--- config.mk ---
export PLATFORM = asap7
export DESIGN_NAME = clk_freq_meter
export DESIGN_NICKNAME = d
export VERILOG_FILES = /design/src/rtl/clk_meas_pkg.sv /design/src/rtl/clk_edge_sync.sv /design/src/rtl/clk_freq_meter.sv
export SDC_FILE = /design/constraint.sdc
export NUM_CORES = 1
export LEC_CHECK = 0
export CORE_UTILIZATION = 65
export CORNER = TC
export CTS_BUF_LIST = BUFx4_ASAP7_75t_R
export CTS_CLUSTER_DIAMETER = 25
export CTS_CLUSTER_SIZE = 24
export DETAILED_ROUTE_END_ITERATION = 16
export DONT_BUFFER_PORTS = 1
export PLACE_DENSITY = 0.84
export SETUP_SLACK_MARGIN = 40.0
export SLEW_MARGIN = 20
export SYNTH_ARGS = -nofsm -noshare
export SYNTH_HDL_FRONTEND = slang
export SYNTH_SLANG_ARGS = --single-unit
--- constraint.sdc ---
# times in ps, capacitances in fF
create_clock -name I_sys_clk -period 670 [get_ports I_sys_clk]
set_input_delay 201 -clock I_sys_clk [delete_from_list [all_inputs] [get_ports I_sys_clk]]
set_output_delay 201 -clock I_sys_clk [all_outputs]
set_load 1 [all_outputs]
--- src/rtl/clk_meas_pkg.sv ---
// Shared definitions for the clock frequency meter: FSM state encoding,
// default counter widths and the gate-length substitute used when a zero
// window length is programmed.
package clk_meas_pkg;

  typedef enum logic [1:0] {
    IDLE   = 2'd0,
    ARM    = 2'd1,
    COUNT  = 2'd2,
    REPORT = 2'd3
  } state_t;

  localparam int C_CNT_W_DEF = 32;
  localparam int C_ERR_W_DEF = 16;

  // A zero gate length would give an empty window; run the shortest real one.
  localparam int C_GATE_ZERO_SUB = 1;

endpackage

--- src/rtl/clk_edge_sync.sv ---
// Two-flop synchronizer followed by a rising-edge detector for a slow
// asynchronous clock sampled as data. O_rise is a one-cycle pulse, valid
// two system-clock edges after the input rises.
module clk_edge_sync (
  input  logic I_sys_clk,
  input  logic I_rst_n,
  input  logic I_async,
  output logic O_rise
);

  logic sync1_reg;
  logic sync2_reg;
  logic prev_reg;

  // Resynchronize the input and keep its previous synchronized value
  always_ff @(posedge I_sys_clk or negedge I_rst_n) begin
    if (!I_rst_n) begin
      sync1_reg <= 1'b0;
      sync2_reg <= 1'b0;
      prev_reg  <= 1'b0;
    end else begin
      sync1_reg <= I_async;
      sync2_reg <= sync1_reg;
      prev_reg  <= sync2_reg;
    end
  end

  assign O_rise = sync2_reg & ~prev_reg;

endmodule

--- src/rtl/clk_freq_meter.sv ---
// Gated frequency meter: counts rising edges of a sampled clock over a
// programmable window of system-clock cycles, range-checks each count and
// keeps a saturating count of failing windows.
// Optional feature macro: CLK_FREQ_METER_ERR_CNT_EN enables the error
// counter and I_clr_err; without it O_err_cnt is tied to zero.
module clk_freq_meter
  import clk_meas_pkg::*;
#(
  parameter int C_CNT_W = C_CNT_W_DEF,
  parameter int C_ERR_W = C_ERR_W_DEF
) (
  input  logic               I_sys_clk,
  input  logic               I_rst_n,
  input  logic               I_meas_clk,
  input  logic               I_meas_en,
  input  logic [C_CNT_W-1:0] I_gate_cycles,
  input  logic [C_CNT_W-1:0] I_exp_min,
  input  logic [C_CNT_W-1:0] I_exp_max,
  input  logic               I_clr_err,
  output logic [C_CNT_W-1:0] O_meas_cnt,
  output logic               O_meas_vld,
  output logic               O_freq_ok,
  output logic               O_clk_lost,
  output logic [C_ERR_W-1:0] O_err_cnt,
  output logic               O_busy
);

  state_t state_reg;
  state_t state_next;

  logic [C_CNT_W-1:0] gate_cnt_reg;
  logic [C_CNT_W-1:0] edge_cnt_reg;
  logic [C_CNT_W-1:0] edge_cnt_next;
  logic [C_CNT_W-1:0] min_reg;
  logic [C_CNT_W-1:0] max_reg;
  logic [C_CNT_W-1:0] meas_cnt_reg;
  logic               freq_ok_reg;
  logic               clk_lost_reg;
  logic               meas_rise;
  logic               window_done;
  logic               window_ok;
  logic               meas_vld;
  logic               busy;

  clk_edge_sync u_edge_sync (
    .I_sys_clk (I_sys_clk),
    .I_rst_n   (I_rst_n),
    .I_async   (I_meas_clk),
    .O_rise    (meas_rise)
  );

  // Edge count including an edge seen in the current cycle, saturating
  always_comb begin
    edge_cnt_next = edge_cnt_reg;
    if (meas_rise && (edge_cnt_reg != {C_CNT_W{1'b1}})) begin
      edge_cnt_next = edge_cnt_reg + C_CNT_W'(1);
    end
  end

  // The final COUNT cycle still counts its edge, so the result uses edge_cnt_next
  assign window_done = (state_reg == COUNT) && I_meas_en &&
                       (gate_cnt_reg == C_CNT_W'(1));
  assign window_ok   = (edge_cnt_next >= min_reg) && (edge_cnt_next <= max_reg);

  // FSM state register
  always_ff @(posedge I_sys_clk or negedge I_rst_n) begin
    if (!I_rst_n) begin
      state_reg <= IDLE;
    end else begin
      state_reg <= state_next;
    end
  end

  // FSM next-state logic; dropping the enable aborts any window in flight
  always_comb begin
    state_next = state_reg;
    case (state_reg)
      IDLE:    if (I_meas_en) state_next = ARM;
      ARM:     state_next = I_meas_en ? COUNT : IDLE;
      COUNT: begin
        if (!I_meas_en) begin
          state_next = IDLE;
        end else if (gate_cnt_reg == C_CNT_W'(1)) begin
          state_next = REPORT;
        end
      end
      REPORT:  state_next = I_meas_en ? ARM : IDLE;
      default: state_next = IDLE;
    endcase
  end

  // FSM outputs
  always_comb begin
    meas_vld = (state_reg == REPORT);
    busy     = (state_reg != IDLE);
  end

  // Window datapath: latch settings in ARM, then gate down and count edges
  always_ff @(posedge I_sys_clk or negedge I_rst_n) begin
    if (!I_rst_n) begin
      gate_cnt_reg <= '0;
      edge_cnt_reg <= '0;
      min_reg      <= '0;
      max_reg      <= '0;
    end else begin
      case (state_reg)
        ARM: begin
          gate_cnt_reg <= (I_gate_cycles == '0) ? C_CNT_W'(C_GATE_ZERO_SUB)
                                                : I_gate_cycles;
          min_reg      <= I_exp_min;
          max_reg      <= I_exp_max;
          edge_cnt_reg <= '0;
        end
        COUNT: begin
          gate_cnt_reg <= gate_cnt_reg - C_CNT_W'(1);
          edge_cnt_reg <= edge_cnt_next;
        end
        default: ;
      endcase
    end
  end

  // Result registers change only on the edge entering REPORT
  always_ff @(posedge I_sys_clk or negedge I_rst_n) begin
    if (!I_rst_n) begin
      meas_cnt_reg <= '0;
      freq_ok_reg  <= 1'b0;
      clk_lost_reg <= 1'b0;
    end else if (window_done) begin
      meas_cnt_reg <= edge_cnt_next;
      freq_ok_reg  <= window_ok;
      clk_lost_reg <= (edge_cnt_next == '0);
    end
  end

`ifdef CLK_FREQ_METER_ERR_CNT_EN
  logic [C_ERR_W-1:0] err_cnt_reg;

  // Saturating failing-window counter; a clear request beats an increment
  always_ff @(posedge I_sys_clk or negedge I_rst_n) begin
    if (!I_rst_n) begin
      err_cnt_reg <= '0;
    end else if (I_clr_err) begin
      err_cnt_reg <= '0;
    end else if (window_done && !window_ok &&
                 (err_cnt_reg != {C_ERR_W{1'b1}})) begin
      err_cnt_reg <= err_cnt_reg + C_ERR_W'(1);
    end
  end

  assign O_err_cnt = err_cnt_reg;
`else
  logic unused_clr_err;
  assign unused_clr_err = I_clr_err;
  assign O_err_cnt      = '0;
`endif

  assign O_meas_cnt = meas_cnt_reg;
  assign O_meas_vld = meas_vld;
  assign O_freq_ok  = freq_ok_reg;
  assign O_clk_lost = clk_lost_reg;
  assign O_busy     = busy;

endmodule
--- asap7_excerpts/config.mk ---
# Some lines of asap7/config.mk
# A value set with ?= is a default, which the design's own settings replace.
export DONT_USE_CELLS          = *x1p*_ASAP7* *xp*_ASAP7*
export DONT_USE_CELLS          += SDF* ICG*
export MIN_ROUTING_LAYER       ?= M2
export MIN_CLK_ROUTING_LAYER   ?= M4
export MAX_ROUTING_LAYER       ?= M7
--- asap7_excerpts/tech.lef ---
# Some lines of asap7/lef/asap7_tech_1x_201209.lef
LAYER M1
  TYPE ROUTING ;
  DIRECTION VERTICAL ;
  PITCH 0.036 ;
  WIDTH 0.018 ;
END M1
LAYER M2
  TYPE ROUTING ;
  DIRECTION HORIZONTAL ;
  WIDTH 0.018 ;
  PITCH 0.045 0.036 ;
END M2
LAYER M3
  TYPE ROUTING ;
  DIRECTION VERTICAL ;
  PITCH 0.036 ;
  WIDTH 0.018 ;
END M3
LAYER M4
  TYPE ROUTING ;
  DIRECTION HORIZONTAL ;
  PITCH 0.048 ;
  WIDTH 0.024 ;
END M4
LAYER M5
  TYPE ROUTING ;
  DIRECTION VERTICAL ;
  PITCH 0.048 ;
  WIDTH 0.024 ;
END M5
LAYER M6
  TYPE ROUTING ;
  DIRECTION HORIZONTAL ;
  PITCH 0.064 ;
  WIDTH 0.032 ;
END M6
LAYER M7
  TYPE ROUTING ;
  DIRECTION VERTICAL ;
  PITCH 0.064 ;
  WIDTH 0.032 ;
  TYPE ROUTING ;
  DIRECTION VERTICAL ;
END M7
# Some lines of asap7/lef/asap7sc7p5t_28_R_1x_220121a.lef
SITE asap7sc7p5t
  CLASS CORE ;
  SIZE 0.054 BY 0.270 ;
END asap7sc7p5t
--- asap7_excerpts/setRC.tcl ---
# Some lines of asap7/setRC.tcl
# kohm/um and fF/um, for estimates until the routed wires are extracted.
set_layer_rc -layer M2 -resistance 4.62311E-02 -capacitance 1.84542E-01
set_layer_rc -layer M3 -resistance 3.63251E-02 -capacitance 1.53955E-01
set_layer_rc -layer M4 -resistance 2.03083E-02 -capacitance 1.89434E-01
set_layer_rc -layer M5 -resistance 1.93005E-02 -capacitance 1.71593E-01
set_layer_rc -layer M6 -resistance 1.18619E-02 -capacitance 1.76146E-01
set_layer_rc -layer M7 -resistance 1.25311E-02 -capacitance 1.47030E-01
set_wire_rc -signal -resistance 3.23151E-02 -capacitance 1.73323E-01
set_wire_rc -clock -resistance 5.13971E-02 -capacitance 1.44549E-01
--- asap7_excerpts/cells.lib ---
/* Excerpt of the cell library that the flow read, with its values unchanged. Cells: for some kinds
   of gate, the type with the most total area after synthesis of the first run. It also covers part
   of the worst setup path after synthesis of the first run. Delay tables are given for some arcs of
   that path, cut to the rows and columns near its slews and loads. Where several tables fit an
   arc's edges, the slowest sets its delay; tables that set no delay on this path are left out.
   Units and nominal conditions, the same in each file, are given once. Everything else is left out.
   */
/* asap7/lib/NLDM/asap7sc7p5t_AO_RVT_TT_nldm_211120.lib.gz */
library (asap7sc7p5t_AO_RVT_TT_nldm_211120) {
  delay_model : table_lookup;
  capacitive_load_unit (1,ff);
  leakage_power_unit : "1pW";
  time_unit : "1ps";
  voltage_unit : "1V";
  nom_temperature : 25;
  nom_voltage : 0.7;
  operating_conditions (PVT_0P7V_25C) {
    process : 1;
    temperature : 25;
    voltage : 0.7;
  }
  lu_table_template (delay_template_7x7_x1) {
    variable_1 : input_net_transition;
    variable_2 : total_output_net_capacitance;
  }
  cell (AO21x1_ASAP7_75t_R) {
    area : 0.08748;
    leakage_power () {
      value : 121.333;
    }
    pin (Y) {
      direction : output;
      function : "(A1 * A2) + (B)";
      max_capacitance : 46.08;
    }
    pin (A1) {
      direction : input;
      capacitance : 0.556025;
    }
    pin (A2) {
      direction : input;
      capacitance : 0.57002;
    }
    pin (B) {
      direction : input;
      capacitance : 0.570737;
    }
  }
  cell (AOI21x1_ASAP7_75t_R) {
    area : 0.11664;
    pin (Y) {
      direction : output;
      function : "(!A1 * !B) + (!A2 * !B)";
      max_capacitance : 23.04;
      timing () {
        related_pin : "A2";
        timing_sense : negative_unate;
        timing_type : combinational;
        cell_rise (delay_template_7x7_x1) {
          index_1 ("20, 40, 80");
          index_2 ("2.88, 5.76, 11.52");
          values ( \
            "22.8172, 33.9947, 56.2696", \
            "27.8388, 39.3208, 61.6117", \
            "35.4464, 48.9634, 72.4076" \
          );
        }
      }
    }
    pin (A1) {
      direction : input;
      capacitance : 1.11252;
    }
    pin (A2) {
      direction : input;
      capacitance : 0.963289;
    }
    pin (B) {
      direction : input;
      capacitance : 1.13437;
    }
  }
}
/* asap7/lib/NLDM/asap7sc7p5t_INVBUF_RVT_TT_nldm_220122.lib.gz */
library (asap7sc7p5t_INVBUF_RVT_TT_nldm_211120) {
  lu_table_template (delay_template_7x7_x1) {
    variable_1 : input_net_transition;
    variable_2 : total_output_net_capacitance;
  }
  cell (BUFx6f_ASAP7_75t_R) {
    area : 0.1458;
    pin (Y) {
      direction : output;
      function : "A";
      max_capacitance : 184.32;
      timing () {
        related_pin : "A";
        timing_sense : positive_unate;
        timing_type : combinational;
        cell_fall (delay_template_7x7_x1) {
          index_1 ("10, 20, 40");
          index_2 ("5.76, 11.52");
          values ( \
            "19.9362, 23.7036", \
            "23.4789, 27.2467", \
            "29.6023, 33.501" \
          );
        }
      }
    }
    pin (A) {
      direction : input;
      capacitance : 1.20287;
    }
  }
}
/* asap7/lib/NLDM/asap7sc7p5t_SEQ_RVT_TT_nldm_220123.lib */
library (asap7sc7p5t_SEQ_RVT_TT_nldm_220123) {
  lu_table_template (delay_template_7x7) {
    variable_1 : input_net_transition;
    variable_2 : total_output_net_capacitance;
  }
  cell (DFFASRHQNx1_ASAP7_75t_R) {
    area : 0.37908;
    leakage_power () {
      value : 288.555;
    }
    pin (QN) {
      direction : output;
      function : "IQN";
      max_capacitance : 46.08;
      timing () {
        related_pin : "CLK";
        timing_sense : non_unate;
        timing_type : rising_edge;
        cell_fall (delay_template_7x7) {
          index_1 ("5, 10");
          index_2 ("2.88, 5.76");
          values ( \
            "67.2161, 80.6453", \
            "68.9454, 82.3745" \
          );
        }
      }
    }
    pin (CLK) {
      direction : input;
      capacitance : 0.462899;
    }
    pin (D) {
      direction : input;
      capacitance : 0.561679;
    }
    pin (RESETN) {
      direction : input;
      capacitance : 0.73979;
    }
    pin (SETN) {
      direction : input;
      capacitance : 1.07945;
    }
    ff (IQN,IQNN) {
      clear : "!SETN";
      clocked_on : "CLK";
      next_state : "!D";
      preset : "!RESETN";
    }
  }
}
/* asap7/lib/NLDM/asap7sc7p5t_SIMPLE_RVT_TT_nldm_211120.lib.gz */
library (asap7sc7p5t_SIMPLE_RVT_TT_nldm_211120) {
  lu_table_template (delay_template_7x7_x1) {
    variable_1 : input_net_transition;
    variable_2 : total_output_net_capacitance;
  }
  cell (NOR2x1_ASAP7_75t_R) {
    area : 0.08748;
    leakage_power () {
      value : 82.0628;
    }
    pin (Y) {
      direction : output;
      function : "(!A * !B)";
      max_capacitance : 46.08;
    }
    pin (A) {
      direction : input;
      capacitance : 1.00136;
    }
    pin (B) {
      direction : input;
      capacitance : 1.01718;
    }
  }
  cell (OR5x1_ASAP7_75t_R) {
    area : 0.11664;
    pin (Y) {
      direction : output;
      function : "(A) + (B) + (C) + (D) + (E)";
      max_capacitance : 46.08;
      timing () {
        related_pin : "C";
        timing_sense : positive_unate;
        timing_type : combinational;
        cell_fall (delay_template_7x7_x1) {
          index_1 ("20, 40, 80");
          index_2 ("0.72, 1.44, 2.88");
          values ( \
            "46.1618, 50.6988, 57.9767", \
            "50.0224, 54.5835, 61.8386", \
            "56.4011, 61.1034, 68.5777" \
          );
        }
      }
    }
    pin (A) {
      direction : input;
      capacitance : 0.516661;
    }
    pin (B) {
      direction : input;
      capacitance : 0.469667;
    }
    pin (C) {
      direction : input;
      capacitance : 0.468006;
    }
    pin (D) {
      direction : input;
      capacitance : 0.468636;
    }
    pin (E) {
      direction : input;
      capacitance : 0.505944;
    }
  }
  cell (XNOR2x2_ASAP7_75t_R) {
    area : 0.16038;
    leakage_power () {
      value : 236.537;
    }
    pin (Y) {
      direction : output;
      function : "(A * B) + (!A * !B)";
      max_capacitance : 92.16;
      timing () {
        related_pin : "B";
        timing_sense : negative_unate;
        timing_type : combinational;
        when : "!A";
        cell_fall (delay_template_7x7_x1) {
          index_1 ("20, 40, 80");
          index_2 ("1.44, 2.88, 5.76");
          values ( \
            "38.2382, 41.883, 47.8217", \
            "42.1618, 45.8018, 51.7357", \
            "47.7911, 51.4048, 57.3205" \
          );
        }
      }
    }
    pin (A) {
      direction : input;
      capacitance : 0.972655;
    }
    pin (B) {
      direction : input;
      capacitance : 0.940348;
    }
  }
}
; ---- Use of the excerpt's cells after synthesis of the first run
[synth_cell_usage]
columns = cell_type, count, total_area_um2
row1 = DFFASRHQNx1, 167, 63.306
row2 = AO21x1, 143, 12.510
row3 = XNOR2x2, 48, 7.698
row4 = NOR2x1, 80, 6.998
row5 = AOI21x1, 25, 2.916
row6 = OR5x1, 17, 1.983
row7 = BUFx6f, 2, 0.292
row8 = types not in the excerpt (38), 655, 64.546
row9 = total, 1137, 160.249

; ---- Cell delays on the worst setup path before layout of the first run
; No wires, ideal clock.
[synth_path_start]
path_type = flip-flop to flip-flop
launch_clock_arrival_ps = 0.0
[synth_path_arcs]
columns = cell_type, arc, edge_in_out, in_slew_ps, load_cap_fF, arc_delay_ps, t_out_ps
row1 = DFFASRHQNx1, CLK to QN, rise to fall, 0.0, 4.50, 73.0, 73.0
row2 = OR5x1, E to Y, fall to fall, 48.4, 3.22, 65.9, 139.0
row3 = OR5x1, C to Y, fall to fall, 33.8, 0.63, 48.3, 187.2
row4 = BUFx3, A to Y, fall to fall, 15.5, 5.50, 26.0, 213.2
row5 = AO21x1, B to Y, fall to fall, 17.0, 1.20, 25.9, 239.1
row6 = BUFx6f, A to Y, fall to fall, 13.5, 7.09, 22.1, 261.2
row7 = OR4x1, D to Y, fall to fall, 12.8, 2.37, 46.5, 307.7
row8 = AOI21x1, A2 to Y, fall to rise, 25.8, 3.82, 27.9, 335.6
row9 = XNOR2x2, B to Y, rise to fall, 42.9, 1.13, 41.8, 377.4
row10 = AOI21x1, B to Y, fall to rise, 11.2, 0.95, 13.1, 390.5
row11 = AND4x1, B to Y, rise to rise, 19.5, 0.57, 30.3, 420.7
row12 = AND4x1, D to Y, rise to rise, 13.4, 0.84, 31.7, 452.5
row13 = AO211x2, A2 to Y, rise to rise, 15.7, 1.03, 28.0, 480.5
row14 = AO31x2, A2 to Y, rise to rise, 11.6, 0.56, 20.3, 500.8
[synth_path_end]
t_arrival_ps = 500.8
required_ps = 651.0
slack_ps = 150.2

==> impl_results.md, run 1 <==
- Status: completed
- Seq/Total Area, Yosys: 0.395
- First-pass GRT wire length: 5280 um
- Max Transition Viols Final: 0
- Hold Crit Start: u_edge_sync.sync1_reg$_DFF_PN0_
- Inserted Clock Buffers: 17
- Core area: 241 sq um
- Ant. Diodes: 0
- Async S/R FF share, synth: 1.00
- Clock transition at path regs: 28 ps
- Period utilization: 0.895
- Max Clock Skew: 6.74 ps
- Antenna Nets Post-Route: 0
- Count of input and output buffers: 0
- Total Routed Length: 3400 um
- CTS Root Buffer Type: BUFx4
- Share of layout cells above drive strength 1: 0.236
- Synth cell count leaders: DFFASRHQNx1, AO21x1, INVx1, NOR2x1, AND2x2
- Pwr dens: 5190 nW/um^2
- TritonCTS clock tree: built
- Max Freq: 1.67 GHz
- Post-cts resize count: 0
- Layout Area Growth over Synthesis: 6.64%
- Crit end category: register
- Drt pass-1 iters: 4
- Setup_tns: 0 ps
- Leakage: 0.118 uW
- Unique cell type count in the Yosys netlist: 45
- Max_cap viols: 0
- Fin crit period: 599 ps
- Final Wtd Congestion: 0.599
- Post-Syn Area per Cell: 0.141 sq um
- Sequential Area: 63.3 sq um
- Starting density of the core: 0.665
- Reg2Reg Launch Point: edge_cnt_reg[1]$_DFFE_PN0P_
- 1st-iter DRT viols: 345
- YS warnings: 1
- Synth Flop Type: DFFASRHQNx1
- Detailed Place HPWL: 2520 um
- Worst Path Arrival: 661 ps
- Via density: 8.15
- Yosys reg bits: 167
- Die Wd: 17.7 um
- Largest net degree at the start of global routing: 168
- Largest buffer count on any clock path: 2
- Synth top area cells: DFFASRHQNx1, AO21x1, XNOR2x2, NOR2x1, AND2x2
- Max rail drop VDD: 1.96 mV
- Synth top area share: 0.395
- Boundary Pins: 153
- DRT M2 WL: 1140 um
- H-tree Lvls: 4
- Worst hold stages: 1
- Drt drc: 0
- Row cnt: 57
- WHS: 44.7 ps
- Actual slew at the worst max-slew pin: 222 ps
- Clock Sinks: 167
- Post-CTS Setup Bufs: 0
- Worst EP required: 731 ps
- Crit start category: register
- Vias: 11,500
- Hold Path Sink: u_edge_sync.sync2_reg$_DFF_PN0_
- Worst r2r path cells: 11
- Slew HR: 0.307
- Synth Instances: 1,137
- FF-to-FF End: O_freq_ok$_DFFE_PN0P_
- Remaining global-route overflow: 0
- Most common cell in the synthesized netlist: DFFASRHQNx1
- Die area: 313 sq um
- Unrepaired setup endpoints after global routing: no
- CTS Hold Bufs: 0
- Vias in the first global route: 10,200
- Cell taking the most area after synthesis: DFFASRHQNx1
- Worst R2R Setup Slack: 71 ps
- Die H: 17.7 um
- Gr usage total: 0.128
- Latest clock arrival within the worst-skew pair: 79 ps
- Synthesized area: 160 sq um
- Final hold vios: 0
- Routed wl M3: 1600 um
- Final count of negative-setup-slack endpoints: 0
- Nets@finish: 1,381
- Mean routed wirelength per cell: 2.42 um
- Hold crit path type: reg -> reg
- Layout fillers: 1,279
- M4 WL: 566 um
- Multi-input combinational cell area: 88.0 sq um
- Worst Path Max Fanout: 9
- Worst setup path category: reg -> reg
## worst max-delay path, cell delays in order (launching register included)
cell and delay [ps]:
DFFASRHQNx1 91, OR5x1 70, OR5x1 80, AO21x1 63, OR4x1 58, AOI21x1 40
XNOR2x2 46, AOI21x1 14, AND4x1 32, AND4x1 33, AO211x2 29, AO31x2 21
## metal layers
metal / up-vias / global-route usage / part of all wire
M1: 4089 / - / -
M2: 6236 / 0.309 / 0.33
M3: 1037 / 0.243 / 0.47
M4: 105 / 0.0528 / 0.17
M5: 2 / 0.0281 / 0.029
M6: 0 / 0 / 0
M7: - / 0 / 0
## kinds of logic after synthesis
group           count (synthesis)  share of synthesized area
simple gates                  409                      0.241
fa+ha+maj                      13                     0.0106
buf+inv                       151                     0.0550
other cells                     2                   0.000546
xor+xnor                       90                     0.0904
compound gates                305                      0.207
flops                         167                      0.395
## worst max-delay path by stage
| stage | startpoint | to | slack, ps | cells after the start |
|---|---|---|---|---|
| after detailed placement | edge_cnt_reg[1]$_DFFE_PN0P_ | O_freq_ok$_DFFE_PN0P_ | 90 | 11 |
| final | edge_cnt_reg[1]$_DFFE_PN0P_ | O_freq_ok$_DFFE_PN0P_ | 71 | 11 |
| after floorplan | edge_cnt_reg[4]$_DFFE_PN0P_ | O_freq_ok$_DFFE_PN0P_ | 150 | 13 |
| after global routing | edge_cnt_reg[1]$_DFFE_PN0P_ | O_freq_ok$_DFFE_PN0P_ | 71 | 11 |
| after CTS | edge_cnt_reg[1]$_DFFE_PN0P_ | O_freq_ok$_DFFE_PN0P_ | 83 | 11 |
| after global placement | edge_cnt_reg[1]$_DFFE_PN0P_ | O_freq_ok$_DFFE_PN0P_ | 95 | 11 |
## power by group
part / leakage [uW] / total [uW] / switching, uW / internal [uW]
logic: 0.0881 / 315 / 135 / 180
registers: 0.0267 / 397 / 89.2 / 308
clock network: 0.00361 / 174 / 115 / 58.8
total: 0.118 / 886 / 340 / 546
## layout by cell type, fill, tap and decap left out, types with 3 or more instances in the layout
cell,count
OA211x2,19
INVx2,5
AO221x1,7
AO22x1,17
BUFx4,18
AND3x1,57
OR2x2,27
AOI21x1,25
NOR2x1,80
AOI211x1,6
AO21x1,143
OR5x1,17
OA22x2,4
OA21x2,23
MAJx2,13
OAI22x1,6
XOR2x2,38
NAND3x1,4
NAND2x1,41
BUFx3,10
INVx1,82
OAI21x1,28
TIELOx1,16
AOI22x1,5
INVx5,3
OR4x1,39
NOR3x1,7
XNOR2x2,48
AND2x2,77
AO32x1,14
TIEHIx1,167
DFFASRHQNx1,167
AND5x1,10
OR3x1,26
AND4x1,19
## through the flow
step                      cells  power, uW  worst slack (ps)  instance area, sq um  utilization
after global routing       1407        912              70.8                   171        0.709
after floorplan            1318        684               150                   168            -
final                      1407        886              70.6                   171        0.709
after global placement     1375        709              94.7                   167        0.695
after detailed placement   1375        716              90.2                   167        0.695
after CTS                  1407        883              83.4                   171        0.709
## cell type report
type | instances | area share
inverters | 83 | 0.0213
repair buffers | 11 | 0.00631
well taps | 114 | 0.0195
multi-input cells | 817 | 0.515
flip-flops and latches | 167 | 0.370
clock buffers | 18 | 0.0107
clock inverters | 14 | 0.00973
tie cells | 183 | 0.0468
No activity file was read; power rests on OpenSTA's default activity.
==> inputs of run 2 (changes only) <==
- MAX_ROUTING_LAYER: default -> M5
- RECOVER_POWER: default -> 25
==> run 2 against run 1 <==
  * Sequential cell count unchanged
  * Die area did not move
  * Critical path depth did not move
  * Sequential power is essentially flat
  * Design area down 0.15%
  * Global-route usage increased by 3.9 points
  * Total power decreased by 0.36%
  * Routed wire length fell by 0.50%
  * Critical path type unchanged
  * Critical endpoint unchanged
==> impl_results.md, run 2 (synthesis results as in run 1) <==
- Ant. Diodes: 0
- Gr usage total: 0.167
- Boundary Pins: 153
- Die Wd: 17.7 um
- Worst setup path category: reg -> reg
- Power Total: 883 uW
- Clock Sinks: 167
- Die H: 17.7 um
- TritonCTS clock tree: built
- Final hold vios: 0
- Detailed Place HPWL: 2510 um
- Hold crit path type: reg -> reg
- Period utilization: 0.889
- Vias in the first global route: 10,100
- Max Transition Viols Final: 0
- Setup slack after layout: 74.2 ps
- Largest buffer count on any clock path: 2
- Largest net degree at the start of global routing: 168
- Post-cts resize count: 0
- Clock transition at path regs: 28 ps
- CTS Root Buffer Type: BUFx4
- Hold Path Sink: u_edge_sync.sync2_reg$_DFF_PN0_
- DRT M2 WL: 1160 um
- Most frequent cells in the layout: DFFASRHQNx1, TIEHIx1, AO21x1
- Slew HR: 0.360
- Total Routed Length: 3390 um
- Antenna Nets Post-Route: 0
- WHS: 49.4 ps
- Share of layout cells above drive strength 1: 0.236
- Remaining global-route overflow: 0
- Drt drc: 0
- Worst Path Max Fanout: 9
- Latest clock arrival within the worst-skew pair: 80 ps
- Layout Area Growth over Synthesis: 6.49%
- Via density: 8.08
- Inserted Clock Buffers: 17
- Final Wtd Congestion: 0.663
- CTS Hold Bufs: 0
- Die area: 313 sq um
- Count of input and output buffers: 0
- Worst hold stages: 1
- Starting density of the core: 0.665
- Leakage: 0.118 uW
- H-tree Lvls: 4
- 1st-iter DRT viols: 385
- Drt pass-1 iters: 4
- Setup_tns: 0 ps
- Worst R2R Setup Slack: 74 ps
- Max rail drop VDD: 1.67 mV
- Max Freq: 1.68 GHz
- Pre-CTS WS: 87.0 ps
- FF-to-FF End: O_freq_ok$_DFFE_PN0P_
- Max_cap viols: 0
- Routed wl M3: 1560 um
- Fin crit period: 596 ps
- Max Clock Skew: 6.59 ps
- Worst r2r path cells: 11
- Crit start category: register
- M4 WL: 532 um
- Row cnt: 57
- Crit end category: register
- Actual slew at the worst max-slew pin: 205 ps
- Vias: 11,400
- Worst Path Arrival: 659 ps
- Crit. Startpoint: edge_cnt_reg[1]$_DFFE_PN0P_
- Post-CTS Setup Bufs: 0
- Filler-free cell count of the finished design: 1,407
- Core area: 241 sq um
- Reg2Reg Launch Point: edge_cnt_reg[1]$_DFFE_PN0P_
- Status: completed
- Mean routed wirelength per cell: 2.41 um
- Unrepaired setup endpoints after global routing: no
- First-pass GRT wire length: 5250 um
- Nets@finish: 1,381
- Worst EP required: 734 ps
- Pwr dens: 5170 nW/um^2
- Critical path, cell by cell: OR5x1 > OR5x1 > AO21x1 > OR4x1 > AOI21x1 > XNOR2x2 > AOI21x1 > AND4x1 > AND4x1 > AO211x2 > AO31x2
- Hold Crit Start: u_edge_sync.sync1_reg$_DFF_PN0_
- Final count of negative-setup-slack endpoints: 0
- Post-Place Cells: 1,375
- Crit-path slowest cell: DFFASRHQNx1
- CP peak stage delay: 90 ps
[run 2: changes by cell type in the layout (fill, tap and decap cells not counted)]
cell,before,now
BUFx4,18,17
CKINVDCx5p33,2,1
INVx3,1,2
INVx4,2,3
INVx5,3,2
INVx6,2,3
[run 2: worst max path at each step]
| stage | end | cells past startpoint |
|---|---|---|
| after floorplan | O_freq_ok$_DFFE_PN0P_ | 13 |
| final | O_freq_ok$_DFFE_PN0P_ | 11 |
| after detailed placement | O_freq_ok$_DFFE_PN0P_ | 11 |
| after global placement | O_freq_ok$_DFFE_PN0P_ | 11 |
| after CTS | O_freq_ok$_DFFE_PN0P_ | 11 |
| after global routing | O_freq_ok$_DFFE_PN0P_ | 11 |
[run 2: through the flow]
step / cell area, sq um / util
2_1_floorplan: 168 / -
3_3_place_gp: 167 / 0.695
3_5_place_dp: 167 / 0.695
4_1_cts: 171 / 0.708
5_1_grt: 171 / 0.708
6_report: 171 / 0.708
[run 2: final cells by class]
cell class	instances	area (sq um)
fillers	1239	70.4
clock inverters	15	1.52
well taps	114	3.32
flip-flops and latches	167	63.3
inverters	83	3.65
clock buffers	17	1.74
tie cells	183	8.00
repair buffers	11	1.08
multi-input cells	817	88.0
[run 2: critical path: cells and delay by family (launching register included)]
kind / cells / cell delay, ps
and+or+nand+nor: 5 / 273
AOI/OAI and AO/OA: 5 / 166
DFF: 1 / 90
xor gates and xnor gates: 1 / 45
[run 2: power breakdown]
part	internal, uW	leakage (uW)	switching, uW
sequential	308	0.0267	89.1
clock	56.5	0.00355	115
combinational	180	0.0881	135
total	544	0.118	339
[run 2: per-layer routing]
metal  up-vias  part of all wire  track usage
M1        4089                 -            -
M2        6167              0.34        0.312
M3         991              0.46        0.237
M4         123              0.16       0.0502
M5           0             0.038       0.0362
M6           0                 0            -
M7           -                 0            -
==> inputs of run 3 (changes only) <==
--- a/constraint.sdc
+++ b/constraint.sdc
@@ -3,3 +3,3 @@
 set_input_delay 201 -clock I_sys_clk [delete_from_list [all_inputs] [get_ports I_sys_clk]]
 set_output_delay 201 -clock I_sys_clk [all_outputs]
-set_load 1 [all_outputs]
+set_load 5 [all_outputs]
==> run 3 against run 2 <==
  * Total power up 1.7%
  * Sequential power barely moved
  * Worst hold slack worse by 3.6 ps
  * Clock skew increased by 0.40 ps
  * Clock power grew 6%
  * Combinational power hardly changed
  * Routed wire length grew 1.5%
  * Design area grew 0.18%
  * Via count up 1.4%
  * Critical endpoint unchanged
  * Highest routed layer unchanged
==> impl_results.md, run 3 (synthesis results as in run 1) <==
- Drt pass-1 iters: 4
- Boundary Pins: 153
- Inserted Clock Buffers: 17
- Largest net degree at the start of global routing: 168
- Worst r2r path cells: 11
- Hold Crit Start: u_edge_sync.sync1_reg$_DFF_PN0_
- Cell family with most CP delay: simple AND/OR/NAND/NOR gates
- Mean routed wirelength per cell: 2.44 um
- Sequential Area: 63.3 sq um
- Buf/Inv on CP: 0
- Max Transition Viols Final: 0
- TritonCTS clock tree: built
- Crit end category: register
- Nets@finish: 1,382
- Row cnt: 57
- Ant. Diodes: 0
- CTS Hold Bufs: 0
- Final count of negative-setup-slack endpoints: 0
- Final Wtd Congestion: 0.676
- WP depth: 11
- Clock transition at path regs: 29 ps
- Share of layout cells above drive strength 1: 0.236
- Reg power frac: 0.443
- Largest buffer count on any clock path: 2
- First-pass GRT wire length: 5290 um
- H-tree Lvls: 4
- Total Routed Length: 3440 um
- Sw Ratio: 0.391
- Status: completed
- Most frequent cells in the layout: DFFASRHQNx1, TIEHIx1, AO21x1
- Worst EP required: 734 ps
- Vias: 11,500
- M4 WL: 571 um
- Starting density of the core: 0.665
- Leakage: 0.119 uW
- Max_cap viols: 0
- Die Wd: 17.7 um
- Fin crit period: 597 ps
- Power Internal: 547 uW
- Final Cell Area: 171 sq um
- Latest clock arrival within the worst-skew pair: 81 ps
- Max Freq: 1.68 GHz
- Setup_tns: 0 ps
- Core area: 241 sq um
- Post-cts resize count: 0
- Clock Sinks: 167
- Routed wl M3: 1580 um
- Pwr dens: 5250 nW/um^2
- Slew HR: 0.323
- Worst setup path category: reg -> reg
- Final hold vios: 0
- Remaining global-route overflow: 0
- Crit. Startpoint: edge_cnt_reg[1]$_DFFE_PN0P_
- Die H: 17.7 um
- Crit start category: register
- Worst R2R Setup Slack: 73 ps
- Share of total power in combinational logic: 0.354
- Count of input and output buffers: 0
- CTS Root Buffer Type: BUFx4
- Multi-input combinational cell area: 88.0 sq um
- Vias in the first global route: 10,000
- FF-to-FF End: O_freq_ok$_DFFE_PN0P_
- Worst Path Arrival: 661 ps
- Actual slew at the worst max-slew pin: 217 ps
- Layout Area Growth over Synthesis: 6.68%
- Gr usage total: 0.168
- Antenna Nets Post-Route: 0
- Setup crit end: O_freq_ok$_DFFE_PN0P_
- Period utilization: 0.891
- WHS: 45.8 ps
- Hold crit path type: reg -> reg
- Drt drc: 0
- Layout fillers: 1,230
- 1st-iter DRT viols: 407
- Unrepaired setup endpoints after global routing: no
- Via density: 8.19
- Worst Path Max Fanout: 9
- Detailed Place HPWL: 2520 um
- NetSw: 351 uW
- Reg2Reg Launch Point: edge_cnt_reg[1]$_DFFE_PN0P_
- Post-CTS Setup Bufs: 0
- Clock power share: 0.203
- Cell area after placement: 167 sq um
- Die area: 313 sq um
- Critical path, cell by cell: OR5x1 > OR5x1 > AO21x1 > OR4x1 > AOI21x1 > XNOR2x2 > AOI21x1 > AND4x1 > AND4x1 > AO211x2 > AO31x2
- Power Total: 898 uW
- CP peak stage delay: 91 ps
- Max rail drop VDD: 1.91 mV
- DRT M2 WL: 1150 um
- Crit-path slowest cell: DFFASRHQNx1
- Max Clock Skew: 6.99 ps
-- run 3: cell types whose count changed in the layout (fill, tap and decap cells not counted) --
cell          before  now
INVx5              2    5
CKINVDCx6p67       0    1
INVx8              0    1
INVx4              3    0
BUFx6f             0    2
INVx6              3    4
INVx2              5    3
BUFx10             1    0
CKINVDCx5p33       1    0
-- run 3: cell type report --
class,instances,share of cell area
clock buffers,17,0.0101
clock inverters,15,0.0101
inverters,83,0.0213
multi-input cells,817,0.515
flip-flops and latches,167,0.370
well taps,114,0.0194
tie cells,183,0.0468
repair buffers,12,0.00682
-- run 3: per-stage QoR --
stage | utilization | setup slack, ps | std cells
5_1_grt | 0.709 | 68.1 | 1408
3_5_place_dp | 0.695 | 91.6 | 1376
2_1_floorplan | - | 150 | 1318
4_1_cts | 0.709 | 86.3 | 1408
3_3_place_gp | 0.695 | 94.2 | 1376
6_report | 0.709 | 73.1 | 1408
-- run 3: how the worst min path moves through the flow --
stage               cells past startpoint                              end  slack [ps]
finish                                  1  u_edge_sync.sync2_reg$_DFF_PN0_          46
detailed placement                      1  u_edge_sync.sync2_reg$_DFF_PN0_          48
global route                            1  u_edge_sync.sync2_reg$_DFF_PN0_          47
floorplan                               1  u_edge_sync.sync2_reg$_DFF_PN0_          47
CTS                                     1  u_edge_sync.sync2_reg$_DFF_PN0_          46
global placement                        1  u_edge_sync.sync2_reg$_DFF_PN0_          48
-- run 3: power groups by stage --
stage          Clock (uW)  Combinational, uW  Sequential [uW]
2_1_floorplan           0                300              387
6_report              182                318              398
3_5_place_dp            0                316              404
4_1_cts               182                316              396
5_1_grt               190                332              403
3_3_place_gp            0                310              403
-- run 3: worst reg2reg max path, delay by kind of cell (launching register included) --
kind / cells / stage delay [ps]
compound gates: 5 / 168
xor+xnor: 1 / 46
flops: 1 / 91
simple gates: 5 / 277
-- run 3: layer usage --
layer  global-route usage  share of wire
M2                  0.317           0.34
M3                  0.238           0.46
M4                 0.0488           0.17
M5                 0.0361          0.039
M6                      -              0
M7                      -              0
